## src/rtl/complex_result_collector.sv

```systemverilog
// ---------------------------------------------------------------------------
// complex_result_collector
//
// Collects NI-element complex result chunks strobed out of the matrix-by-vector
// engine, buffers them in a small FIFO and writes them to the result vector
// memory at consecutive addresses. Padding lanes of the final chunk are zeroed
// and done is raised once every expected chunk has been written.
//
// Ports:
//   clk            clock
//   reset          synchronous active-high reset (priority over start)
//   start          level enable; low soft-clears back to IDLE
//   in_data        result chunk, element 0 in the MSBs
//   in_valid       one-cycle strobe qualifying in_data
//   total_rows     number of result elements expected (sampled on start rise)
//   base_addr      first write address (sampled on start rise)
//   mem_ready      memory accepts a write this cycle
//   mem_wr_en      write request (FIFO non-empty while running)
//   mem_wr_addr    base_addr + chunks_written, truncated to ADDR_W
//   mem_wr_data    FIFO head (zero when no write is requested)
//   chunks_written chunks committed since start
//   overflow       sticky: a chunk was dropped because the FIFO was full
//   done           all expected chunks have been written
// ---------------------------------------------------------------------------
module complex_result_collector #(
    parameter int element_width = 64,
    parameter int NI            = 8,
    parameter int DEPTH         = 4,
    parameter int ADDR_W        = 16
) (
    input  logic                        clk,
    input  logic                        reset,
    input  logic                        start,
    input  logic [NI*element_width-1:0] in_data,
    input  logic                        in_valid,
    input  logic [31:0]                 total_rows,
    input  logic [ADDR_W-1:0]           base_addr,
    input  logic                        mem_ready,
    output logic                        mem_wr_en,
    output logic [ADDR_W-1:0]           mem_wr_addr,
    output logic [NI*element_width-1:0] mem_wr_data,
    output logic [31:0]                 chunks_written,
    output logic                        overflow,
    output logic                        done
);

    localparam int CW    = NI * element_width;
    localparam int IDX_W = $clog2(DEPTH);
    localparam int PTR_W = IDX_W + 1;

    typedef enum logic [1:0] {
        S_IDLE,
        S_RUN,
        S_DONE
    } state_t;

    state_t            state, state_next;
    logic              start_q;
    logic [31:0]       total_q;
    logic [31:0]       expected_q;
    logic [31:0]       accepted_q;
    logic [ADDR_W-1:0] base_q;
    logic [PTR_W-1:0]  wr_ptr, rd_ptr;
    logic [CW-1:0]     fifo_mem [DEPTH];

    logic              start_rise;
    logic [31:0]       expected_calc;
    logic [31:0]       last_rem;
    logic              fifo_full, fifo_empty;
    logic              room_left;
    logic              last_chunk;
    logic              push, pop, drop_full;
    logic [CW-1:0]     push_data;

    // Ceiling division done as quotient plus "remainder non-zero" so it cannot
    // overflow 32 bits even for total_rows near 2^32.
    assign expected_calc = (total_rows / 32'(NI)) + {31'd0, |(total_rows % 32'(NI))};
    assign start_rise    = start & ~start_q;

    // The extra pointer MSB distinguishes full from empty when the indices match.
    assign fifo_empty = (wr_ptr == rd_ptr);
    assign fifo_full  = (wr_ptr[PTR_W-1] != rd_ptr[PTR_W-1]) &&
                        (wr_ptr[PTR_W-2:0] == rd_ptr[PTR_W-2:0]);

    assign mem_wr_en   = (state == S_RUN) && !fifo_empty;
    assign mem_wr_data = mem_wr_en ? fifo_mem[rd_ptr[IDX_W-1:0]] : '0;
    assign mem_wr_addr = base_q + chunks_written[ADDR_W-1:0];
    assign done        = (state == S_DONE);

    // A pop in the same cycle frees a slot, so a full FIFO can still accept.
    // Chunks beyond the expected count are silently ignored and never flag.
    assign pop        = mem_wr_en && mem_ready;
    assign room_left  = (accepted_q < expected_q);
    assign push       = (state == S_RUN) && in_valid && room_left && (!fifo_full || pop);
    assign drop_full  = (state == S_RUN) && in_valid && room_left && fifo_full && !pop;
    assign last_chunk = (accepted_q == expected_q - 32'd1);
    assign last_rem   = total_q % 32'(NI);

    // Zero the padding lanes of the final chunk. Only a partial final chunk
    // (non-zero remainder) has padding; lanes at or beyond the remainder are
    // past total_rows. Lane 0 sits in the MSBs.
    always_comb begin
        push_data = in_data;
        if (last_chunk && (last_rem != 32'd0)) begin
            for (int k = 0; k < NI; k++) begin
                if (32'(k) >= last_rem) begin
                    push_data[(NI-1-k)*element_width +: element_width] = '0;
                end
            end
        end
    end

    // State register. Dropping start acts like a soft reset back to IDLE.
    always_ff @(posedge clk) begin
        if (reset || !start) begin
            state <= S_IDLE;
        end else begin
            state <= state_next;
        end
    end

    // Next-state logic. A zero-length job skips RUN entirely. RUN ends on the
    // commit of the last expected chunk so done appears the following cycle.
    always_comb begin
        state_next = state;
        case (state)
            S_IDLE: begin
                if (start_rise) begin
                    state_next = (expected_calc == 32'd0) ? S_DONE : S_RUN;
                end
            end
            S_RUN: begin
                if (pop && (chunks_written + 32'd1 == expected_q)) begin
                    state_next = S_DONE;
                end
            end
            S_DONE: begin
                state_next = S_DONE;
            end
            default: begin
                state_next = S_IDLE;
            end
        endcase
    end

    // Job bookkeeping and FIFO pointers. Everything returns to its reset value
    // when start is low, which also discards any pending writes.
    always_ff @(posedge clk) begin
        if (reset || !start) begin
            start_q        <= 1'b0;
            total_q        <= '0;
            expected_q     <= '0;
            accepted_q     <= '0;
            base_q         <= '0;
            wr_ptr         <= '0;
            rd_ptr         <= '0;
            chunks_written <= '0;
            overflow       <= 1'b0;
        end else begin
            start_q <= start;
            if ((state == S_IDLE) && start_rise) begin
                total_q    <= total_rows;
                base_q     <= base_addr;
                expected_q <= expected_calc;
                accepted_q <= '0;
            end
            if (push) begin
                wr_ptr     <= wr_ptr + PTR_W'(1);
                accepted_q <= accepted_q + 32'd1;
            end
            if (pop) begin
                rd_ptr         <= rd_ptr + PTR_W'(1);
                chunks_written <= chunks_written + 32'd1;
            end
            if (drop_full) begin
                overflow <= 1'b1;
            end
        end
    end

    // FIFO storage is not cleared by reset or start; the pointers alone
    // decide what is valid.
    always_ff @(posedge clk) begin
        if (push) begin
            fifo_mem[wr_ptr[IDX_W-1:0]] <= push_data;
        end
    end

endmodule

```

## config.mk

```make
export PLATFORM = asap7
export DESIGN_NAME = complex_result_collector
export DESIGN_NICKNAME = d
export VERILOG_FILES = /design/src/rtl/complex_result_collector.sv
export SDC_FILE = /design/constraint.sdc
export NUM_CORES = 2
export LEC_CHECK = 0
export BUFFER_PORTS_ARGS = -buffer_cell BUFx2_ASAP7_75t_R
export CORE_UTILIZATION = 30
export CORNER = TC
export CTS_BUF_LIST = BUFx4_ASAP7_75t_R
export DETAILED_ROUTE_END_ITERATION = 12
export MAX_ROUTING_LAYER = M5
export SYNTH_ARGS = -nofsm -noshare
export SYNTH_HDL_FRONTEND = slang
export SYNTH_SLANG_ARGS = --single-unit
```

## constraint.sdc

```tcl
# times in ps, capacitances in fF
create_clock -name clk -period 1333 [get_ports clk]
set_input_delay 66.65 -clock clk [delete_from_list [all_inputs] [get_ports clk]]
set_output_delay 66.65 -clock clk [all_outputs]
set_load 2 [all_outputs]
```

## asap7_excerpts/config.mk

```make
# Some lines of asap7/config.mk
# The design's config.mk overrides what is set with ?=.
export DONT_USE_CELLS          = *x1p*_ASAP7* *xp*_ASAP7*
export DONT_USE_CELLS          += SDF* ICG*
export PLACE_DENSITY ?= 0.60
export MIN_ROUTING_LAYER       ?= M2
export MIN_CLK_ROUTING_LAYER   ?= M4
export MAX_ROUTING_LAYER       ?= M7
```

## asap7_excerpts/tech.lef

```lef
# Some lines of asap7/lef/asap7_tech_1x_201209.lef
LAYER M2
  TYPE ROUTING ;
  DIRECTION HORIZONTAL ;
  WIDTH 0.018 ;
  PITCH 0.045 0.036 ;
END M2
LAYER M3
  TYPE ROUTING ;
  DIRECTION VERTICAL ;
  PITCH 0.036 ;
  WIDTH 0.018 ;
END M3
LAYER M4
  TYPE ROUTING ;
  DIRECTION HORIZONTAL ;
  PITCH 0.048 ;
  WIDTH 0.024 ;
END M4
LAYER M5
  TYPE ROUTING ;
  DIRECTION VERTICAL ;
  PITCH 0.048 ;
  WIDTH 0.024 ;
END M5
LAYER M6
  TYPE ROUTING ;
  DIRECTION HORIZONTAL ;
  PITCH 0.064 ;
  WIDTH 0.032 ;
END M6
LAYER M7
  TYPE ROUTING ;
  DIRECTION VERTICAL ;
  PITCH 0.064 ;
  WIDTH 0.032 ;
  TYPE ROUTING ;
  DIRECTION VERTICAL ;
END M7
# Some lines of asap7/lef/asap7sc7p5t_28_R_1x_220121a.lef
SITE asap7sc7p5t
  CLASS CORE ;
  SIZE 0.054 BY 0.270 ;
END asap7sc7p5t
```

## asap7_excerpts/setRC.tcl

```tcl
# Some lines of asap7/setRC.tcl
# Resistance in kohm and capacitance in fF, per um of wire. Final timing uses extracted values instead.
set_layer_rc -layer M2 -resistance 4.62311E-02 -capacitance 1.84542E-01
set_layer_rc -layer M3 -resistance 3.63251E-02 -capacitance 1.53955E-01
set_layer_rc -layer M4 -resistance 2.03083E-02 -capacitance 1.89434E-01
set_layer_rc -layer M5 -resistance 1.93005E-02 -capacitance 1.71593E-01
set_layer_rc -layer M6 -resistance 1.18619E-02 -capacitance 1.76146E-01
set_layer_rc -layer M7 -resistance 1.25311E-02 -capacitance 1.47030E-01
set_wire_rc -signal -resistance 3.23151E-02 -capacitance 1.73323E-01
set_wire_rc -clock -resistance 5.13971E-02 -capacitance 1.44549E-01
```

## asap7_excerpts/cells.lib

```liberty
/* An excerpt, not the whole library; the values are those that the flow read. Cells: for some kinds
   of gate, the type with the most instances after synthesis. It also covers part of the worst setup
   path after synthesis. Some of that path's arcs have their delay table, in full. Units and nominal
   conditions, the same in each file, are given once. Everything else is left out. */
/* asap7/lib/NLDM/asap7sc7p5t_AO_RVT_TT_nldm_211120.lib.gz */
library (asap7sc7p5t_AO_RVT_TT_nldm_211120) {
  delay_model : table_lookup;
  capacitive_load_unit (1,ff);
  leakage_power_unit : "1pW";
  time_unit : "1ps";
  voltage_unit : "1V";
  input_threshold_pct_fall : 50;
  input_threshold_pct_rise : 50;
  nom_temperature : 25;
  nom_voltage : 0.7;
  output_threshold_pct_fall : 50;
  output_threshold_pct_rise : 50;
  slew_lower_threshold_pct_fall : 10;
  slew_lower_threshold_pct_rise : 10;
  slew_upper_threshold_pct_fall : 90;
  slew_upper_threshold_pct_rise : 90;
  operating_conditions (PVT_0P7V_25C) {
    process : 1;
    temperature : 25;
    voltage : 0.7;
  }
  lu_table_template (delay_template_7x7_x1) {
    variable_1 : input_net_transition;
    variable_2 : total_output_net_capacitance;
  }
  cell (AO22x1_ASAP7_75t_R) {
    area : 0.13122;
    leakage_power () {
      value : 109.675;
    }
    pin (Y) {
      direction : output;
      function : "(A1 * A2) + (B1 * B2)";
    }
    pin (A1) {
      direction : input;
      capacitance : 0.373286;
    }
    pin (A2) {
      direction : input;
      capacitance : 0.408576;
    }
    pin (B1) {
      direction : input;
      capacitance : 0.396932;
    }
    pin (B2) {
      direction : input;
      capacitance : 0.423442;
    }
  }
  cell (AOI21x1_ASAP7_75t_R) {
    area : 0.11664;
    pin (Y) {
      direction : output;
      function : "(!A1 * !B) + (!A2 * !B)";
      timing () {
        related_pin : "A2";
        timing_sense : negative_unate;
        timing_type : combinational;
        cell_rise (delay_template_7x7_x1) {
          index_1 ("5, 10, 20, 40, 80, 160, 320");
          index_2 ("0.36, 0.72, 1.44, 2.88, 5.76, 11.52, 23.04");
          values ( \
            "8.81627, 10.2534, 13.0825, 18.6841, 29.846, 52.1161, 96.6249", \
            "10.205, 11.6247, 14.4887, 20.0967, 31.2791, 53.5571, 98.0454", \
            "12.4691, 14.1163, 17.1697, 22.8172, 33.9947, 56.2696, 100.784", \
            "15.6743, 17.6764, 21.3561, 27.8388, 39.3208, 61.6117, 106.311", \
            "20.0445, 22.7222, 27.3163, 35.4464, 48.9634, 72.4076, 117.14", \
            "26.1347, 29.6034, 35.6474, 46.218, 63.007, 91.2883, 138.723", \
            "35.3782, 39.8761, 47.9934, 61.3944, 83.2175, 118.549, 175.997" \
          );
        }
      }
    }
    pin (A1) {
      direction : input;
      capacitance : 1.11252;
    }
    pin (A2) {
      direction : input;
      capacitance : 0.963289;
    }
    pin (B) {
      direction : input;
      capacitance : 1.13437;
    }
  }
}
/* asap7/lib/NLDM/asap7sc7p5t_INVBUF_RVT_TT_nldm_220122.lib.gz */
library (asap7sc7p5t_INVBUF_RVT_TT_nldm_211120) {
  cell (INVx1_ASAP7_75t_R) {
    area : 0.04374;
    leakage_power () {
      value : 51.1588;
    }
    pin (Y) {
      direction : output;
      function : "!A";
    }
    pin (A) {
      direction : input;
      capacitance : 0.619928;
    }
  }
}
/* asap7/lib/NLDM/asap7sc7p5t_OA_RVT_TT_nldm_211120.lib.gz */
library (asap7sc7p5t_OA_RVT_TT_nldm_211120) {
  cell (OA211x2_ASAP7_75t_R) {
    area : 0.11664;
    leakage_power () {
      value : 158.446;
    }
    pin (Y) {
      direction : output;
      function : "(A1 * B * C) + (A2 * B * C)";
    }
    pin (A1) {
      direction : input;
      capacitance : 0.488092;
    }
    pin (A2) {
      direction : input;
      capacitance : 0.516908;
    }
    pin (B) {
      direction : input;
      capacitance : 0.393812;
    }
    pin (C) {
      direction : input;
      capacitance : 0.404454;
    }
  }
}
/* asap7/lib/NLDM/asap7sc7p5t_SEQ_RVT_TT_nldm_220123.lib */
library (asap7sc7p5t_SEQ_RVT_TT_nldm_220123) {
  lu_table_template (delay_template_7x7) {
    variable_1 : input_net_transition;
    variable_2 : total_output_net_capacitance;
  }
  cell (DFFHQNx1_ASAP7_75t_R) {
    area : 0.2916;
    leakage_power () {
      value : 229.737;
    }
    pin (QN) {
      direction : output;
      function : "IQN";
      timing () {
        related_pin : "CLK";
        timing_sense : non_unate;
        timing_type : rising_edge;
        cell_fall (delay_template_7x7) {
          index_1 ("5, 10, 20, 40, 80, 160, 320");
          index_2 ("0.72, 1.44, 2.88, 5.76, 11.52, 23.04, 46.08");
          values ( \
            "45.3965, 50.6291, 58.9449, 71.3712, 92.0028, 130.155, 205.035", \
            "47.1353, 52.3665, 60.6831, 73.1098, 93.7363, 131.906, 206.78", \
            "50.4067, 55.6394, 63.9543, 76.3841, 97.0178, 135.181, 210.049", \
            "56.0443, 61.2689, 69.5821, 82.014, 102.663, 140.816, 215.688", \
            "63.7522, 69.0054, 77.3232, 89.7627, 110.403, 148.556, 223.446", \
            "74.2208, 79.4393, 87.7537, 100.194, 120.85, 159.017, 233.905", \
            "88.24, 93.4425, 101.744, 114.199, 134.848, 173.039, 247.907" \
          );
        }
      }
    }
    pin (CLK) {
      direction : input;
      capacitance : 0.474736;
    }
    pin (D) {
      direction : input;
      capacitance : 0.558822;
    }
    ff (IQN,IQNN) {
      clocked_on : "CLK";
      next_state : "!D";
    }
  }
}
/* asap7/lib/NLDM/asap7sc7p5t_SIMPLE_RVT_TT_nldm_211120.lib.gz */
library (asap7sc7p5t_SIMPLE_RVT_TT_nldm_211120) {
  lu_table_template (delay_template_7x7_x1) {
    variable_1 : input_net_transition;
    variable_2 : total_output_net_capacitance;
  }
  cell (NAND2x1_ASAP7_75t_R) {
    area : 0.08748;
    leakage_power () {
      value : 91.2355;
    }
    pin (Y) {
      direction : output;
      function : "(!A) + (!B)";
    }
    pin (A) {
      direction : input;
      capacitance : 0.990183;
    }
    pin (B) {
      direction : input;
      capacitance : 0.990331;
    }
  }
  cell (OR5x1_ASAP7_75t_R) {
    area : 0.11664;
    pin (Y) {
      direction : output;
      function : "(A) + (B) + (C) + (D) + (E)";
      timing () {
        related_pin : "E";
        timing_sense : positive_unate;
        timing_type : combinational;
        cell_fall (delay_template_7x7_x1) {
          index_1 ("5, 10, 20, 40, 80, 160, 320");
          index_2 ("0.72, 1.44, 2.88, 5.76, 11.52, 23.04, 46.08");
          values ( \
            "45.4282, 49.9858, 57.2298, 69.0952, 89.6148, 127.793, 202.651", \
            "46.5301, 51.051, 58.3369, 70.1981, 90.7104, 128.885, 203.747", \
            "48.4148, 52.9409, 60.2208, 72.0801, 92.6114, 130.787, 205.631", \
            "51.6454, 56.1852, 63.4548, 75.3126, 95.836, 134.026, 208.878", \
            "56.4926, 61.1164, 68.4875, 80.4544, 101.062, 139.182, 214.048", \
            "62.7173, 67.5539, 75.1443, 87.3886, 108.389, 146.953, 221.826", \
            "71.0968, 76.2651, 84.3625, 97.1768, 118.579, 157.382, 232.573" \
          );
        }
      }
    }
    pin (A) {
      direction : input;
      capacitance : 0.516661;
    }
    pin (B) {
      direction : input;
      capacitance : 0.469667;
    }
    pin (C) {
      direction : input;
      capacitance : 0.468006;
    }
    pin (D) {
      direction : input;
      capacitance : 0.468636;
    }
    pin (E) {
      direction : input;
      capacitance : 0.505944;
    }
  }
}
```

Cells and area after synthesis, for the excerpt's cell types
cells by type
  cell type                      count  area of all instances (um^2)
  DFFHQNx1                       2171   633.064
  INVx1                          1917   83.850
  AO22x1                         1541   202.210
  NAND2x1                        1103   96.490
  OA211x2                        1096   127.837
  OR5x1                          17     1.983
  AOI21x1                        13     1.516
  types not in the excerpt (31)  3203   291.338
  total                          11061  1438.288

Worst setup path after synthesis, arc by arc
Ideal clock, no wire load.

launch
  kind = register -> register
  launch clock arrival = 0.0 ps

arc by arc
  cell type  timing arc  edge in and out  input transition (ps)  output load (fF)  cell delay (ps)  output arrival (ps)
  DFFHQNx1   CLK->QN     rise->fall       0.0                    4.30              63.3             63.3
  OR3x1      C->Y        fall->fall       43.9                   3.74              48.1             111.4
  OR3x1      B->Y        fall->fall       32.0                   2.26              40.7             152.0
  OR4x1      D->Y        fall->fall       22.5                   2.28              47.9             199.9
  OR3x1      C->Y        fall->fall       25.0                   2.30              39.2             239.1
  OR4x1      D->Y        fall->fall       22.8                   1.68              45.2             284.3
  OR4x1      D->Y        fall->fall       21.0                   2.26              47.6             331.9
  OR4x1      D->Y        fall->fall       24.8                   2.83              50.8             382.7
  OR4x1      D->Y        fall->fall       28.6                   4.66              58.5             441.2
  OR5x1      E->Y        fall->fall       40.2                   3.28              65.1             506.3
  OR3x1      C->Y        fall->fall       34.2                   0.96              35.0             541.3
  AOI21x1    A2->Y       fall->rise       14.5                   0.56              12.1             553.4

end of the path
  arrival time = 553.4 ps
  data required time = 1311.4 ps
  path slack = 758.1 ps

==> metrics.yaml <==
outcome:
  status: "finished with violations"
  violations: "max-slew violations"
routing:
  drt_iter0_drc: 2447
  wl_m4_mm: 5.043
  dr.pass1.iters: 5
  drcViolationCount: 0
  routed_wl_mm: 44.78
  routedWlPerCell_um: 2.575
  m3WireLength_mm: 21.31
  via_per_inst: 7.170
  wl_m2_mm: 16.54
  vias: 124700
  ant_nets: 0
power:
  p_leak_nw: 1798
  power.density_nw_per_um2: 2516
  power_mw: 4.756
  ir_worst_vdd_mv: 0.9127
floorplanning:
  rows: 256
  die_w_um: 71.24
  ios: 1128
  start_util: 0.3008
  core_area_um2: 4781
  die_area_um2: 5075
  fp.dieH_um: 71.24
global_routing:
  grt_busiest_layer: "M2"
  grtUsageTotal: 0.1265
  grt_pass1_vias: 103800
  grt_max_degree: 143
  grt_pass1_wl_mm: 61.63
  grtUsagem3: 0.1901
  grt_util_m4: 0.03280
  gr-total-overflow: 0
  use_m2: 0.2215
hold_path:
  hold_path.class: "in -> reg"
  min_from: "in_data[282]"
critical_path:
  arrival_ps: 762
  cp-end-kind: "output port"
  cp_slowest_cell: "DFFHQNx3"
  cp_cell_sequence: "BUFx6f > BUFx10 > OA211x2 > OA21x2 > BUFx2"
  path_max_fanout: 98
  cpLargestDelayFamily: "buffers and inverters"
  crit_path_start_kind: "flip-flop"
  worstReg2RegStart: "expected_q[12]$_SDFFE_PP0P_"
  rrSetupSlack_ps: 509
  cp.required_ps: 1266
  crit_type: "reg -> out"
  path_buf_inv: 3
  cp_slowest_stage_delay_ps: 126
timing:
  period_needed_ps: 828.5
  tightest_slew_ps: 383.6
  finalHoldViolCount: 0
  slew_viol_final: 114
  max_freq_ghz: 1.207
  fin_worst_skew_ps: 9.308
  rsz0062_at_grt: "false"
  finalSetupTns_ps: 0
  fin_ws_ps: 504.5
  setup_viol: 0
  maxSlewHeadroom: -0.1989
  post-route-period-util: 0.6216
place:
  pre_cts_ws_ps: 551.9
  port_buffers: 1127
  gp_congestion: 0.6256
  post-dp-hpwl_mm: 25.79
  placed_cells: 12150
synth:
  synthArstFlopShare: 0
  yosys.area.top_type: "DFFHQNx1"
  synth_xor_area_frac: 0.01618
  syn_nets: 11630
  yosysMostFrequentCell: "DFFHQNx1"
  syn_avg_cell_area_um2: 0.1300
  synth_area_um2: 1438
  synth_flop_cell: "DFFHQNx1"
  syn_inst: 11060
  yosys.area_share.simple: 0.1243
  ys_seq_area_frac: 0.4402
  synth_comb_area_leader: "compound AO/OA/AOI/OAI gates"
  synth_cell_type_count: 38
  synthTopCellsByCount: "2171 x DFFHQNx1, 1917 x INVx1, 1541 x AO22x1"
  yosys_warnings: 1
  synth.area.top_cells: "DFFHQNx1 44%, AO22x1 14%, OA211x2 8.9%"
  synthAdderAreaFrac: 0.002473
  synth_top_area_frac: 0.4402
  ys_seq_elements: 2171
  synth-compound-area-share: 0.3112
clock_network:
  insertion_delay_ps: 163
  cts_buffer_depth: 4
  cts_max_level: 5
  cts_tree: "built"
  numCtsBuffers: 393
  path_clk_slew_ps: 19
  root_buffer: "BUFx4"
  numClockSinks: 2171
finish:
  n_antenna_cell: 0
  layout.cells.non_filler: 17390
  fillers: 21770
  areaGrowthSynthToFinish_pct: 31.44
  nets: 16940
  drive_above_1_share: 0.5224
run:
  drv_cap: 0
[final cells by class]
class / instances / area [um2] / area share
Inverter: 1917 / 83.91 / 0.04438
Clock buffer: 564 / 57.56 / 0.03045
Sequential cell: 2171 / 633.1 / 0.3349
Tap cell: 770 / 22.45 / 0.01188
Multi-Input combinational cell: 6040 / 653.2 / 0.3455
Timing Repair Buffer: 5849 / 432.4 / 0.2287
Clock inverter: 81 / 7.917 / 0.004188
[path summary, 6_finish.rpt]
kind	cells past startpoint	to
max	5	mem_wr_data[253]
min	8	fifo_mem[0][282]$_DFFE_PP_
max reg2reg	13	fifo_mem[1][166]$_DFFE_PP_
min reg2reg	2	fifo_mem[3][485]$_DFFE_PP_
[logic make-up (layout without fill, tap and decap cells)]
group	after synthesis	after routing
adder cells (fa/ha/maj)	26	26
flip-flops	2171	2171
AND/OR/NAND/NOR	2020	2020
XOR/XNOR	145	145
buffers and inverters	2850	8411
AO/OA/AOI/OAI	3849	3849
[sequential cells by signal (all words and copies together), names as in the netlist, named ones only]
register        count
base_q             16
chunks_written     32
accepted_q         30
overflow            1
wr_ptr              3
rd_ptr              3
total_q             3
state               2
fifo_mem         2048
start_q             1
expected_q         30
[where the power goes]
group	switching (mW)	leakage, nW	internal, mW
combinational	0.293	1240	0.590
sequential	0.126	479	2.22
clock	0.757	73.9	0.768
total	1.18	1800	3.58
[stage by stage]
step | hold slack, ps | cell area (um2) | utilization
floorplan | 63.64 | 1438 | -
global placement | 64.84 | 1488 | 0.3112
detailed placement | 64.84 | 1488 | 0.3112
CTS | -112.4 | 1740 | 0.3639
global route | -0.7431 | 1891 | 0.3954
finish | 30.90 | 1891 | 0.3954
[routing by layer]
| layer | part of all wire | up-vias |
|---|---|---|
| M4 | 0.11 | 1373 |
| M3 | 0.48 | 7734 |
| M1 | - | 48120 |
| M6 | 0 | 0 |
| M2 | 0.37 | 67480 |
| M5 | 0.042 | 0 |
| M7 | 0 | - |
[placed cells by master, fill, tap and decap left out, drive strengths merged, types with 3 or more instances in the layout]
cell     count
BUF       6413
AOI221       3
MAJ         24
AND5        17
AND2       309
AO21       568
OAI21       25
AND4        43
AOI211       6
XOR2        38
AO32        12
AND3        75
OA211     1096
OR5         17
OR3         57
AOI21       13
XNOR2      107
OR4         19
CKINVDC      9
INV       1989
NAND2     1103
NOR2       343
OA21       574
OR2         35
AO221        4
DFFHQN    2171
AO22      1541
[worst register-to-register path, stage by stage (launching register included)]
cell and delay [ps]:
DFFHQNx1 88, OA211x2 64, AO21x1 25, MAJx2 29, MAJx2 29, OA211x2 31
OA21x2 20, OAI21x1 53, AND5x1 54, BUFx6f 32, BUFx6f 80, OA21x2 201
AO22x1 88, BUFx2 20
[repair_timing]
item                                   4_1_cts  5_1_grt
resized for setup                            0        0
endpoints found under the hold margin     2149     1075
setup buffers                                0        0
hold buffers                              2559     2039
Power figures use the tool's default switching activity.
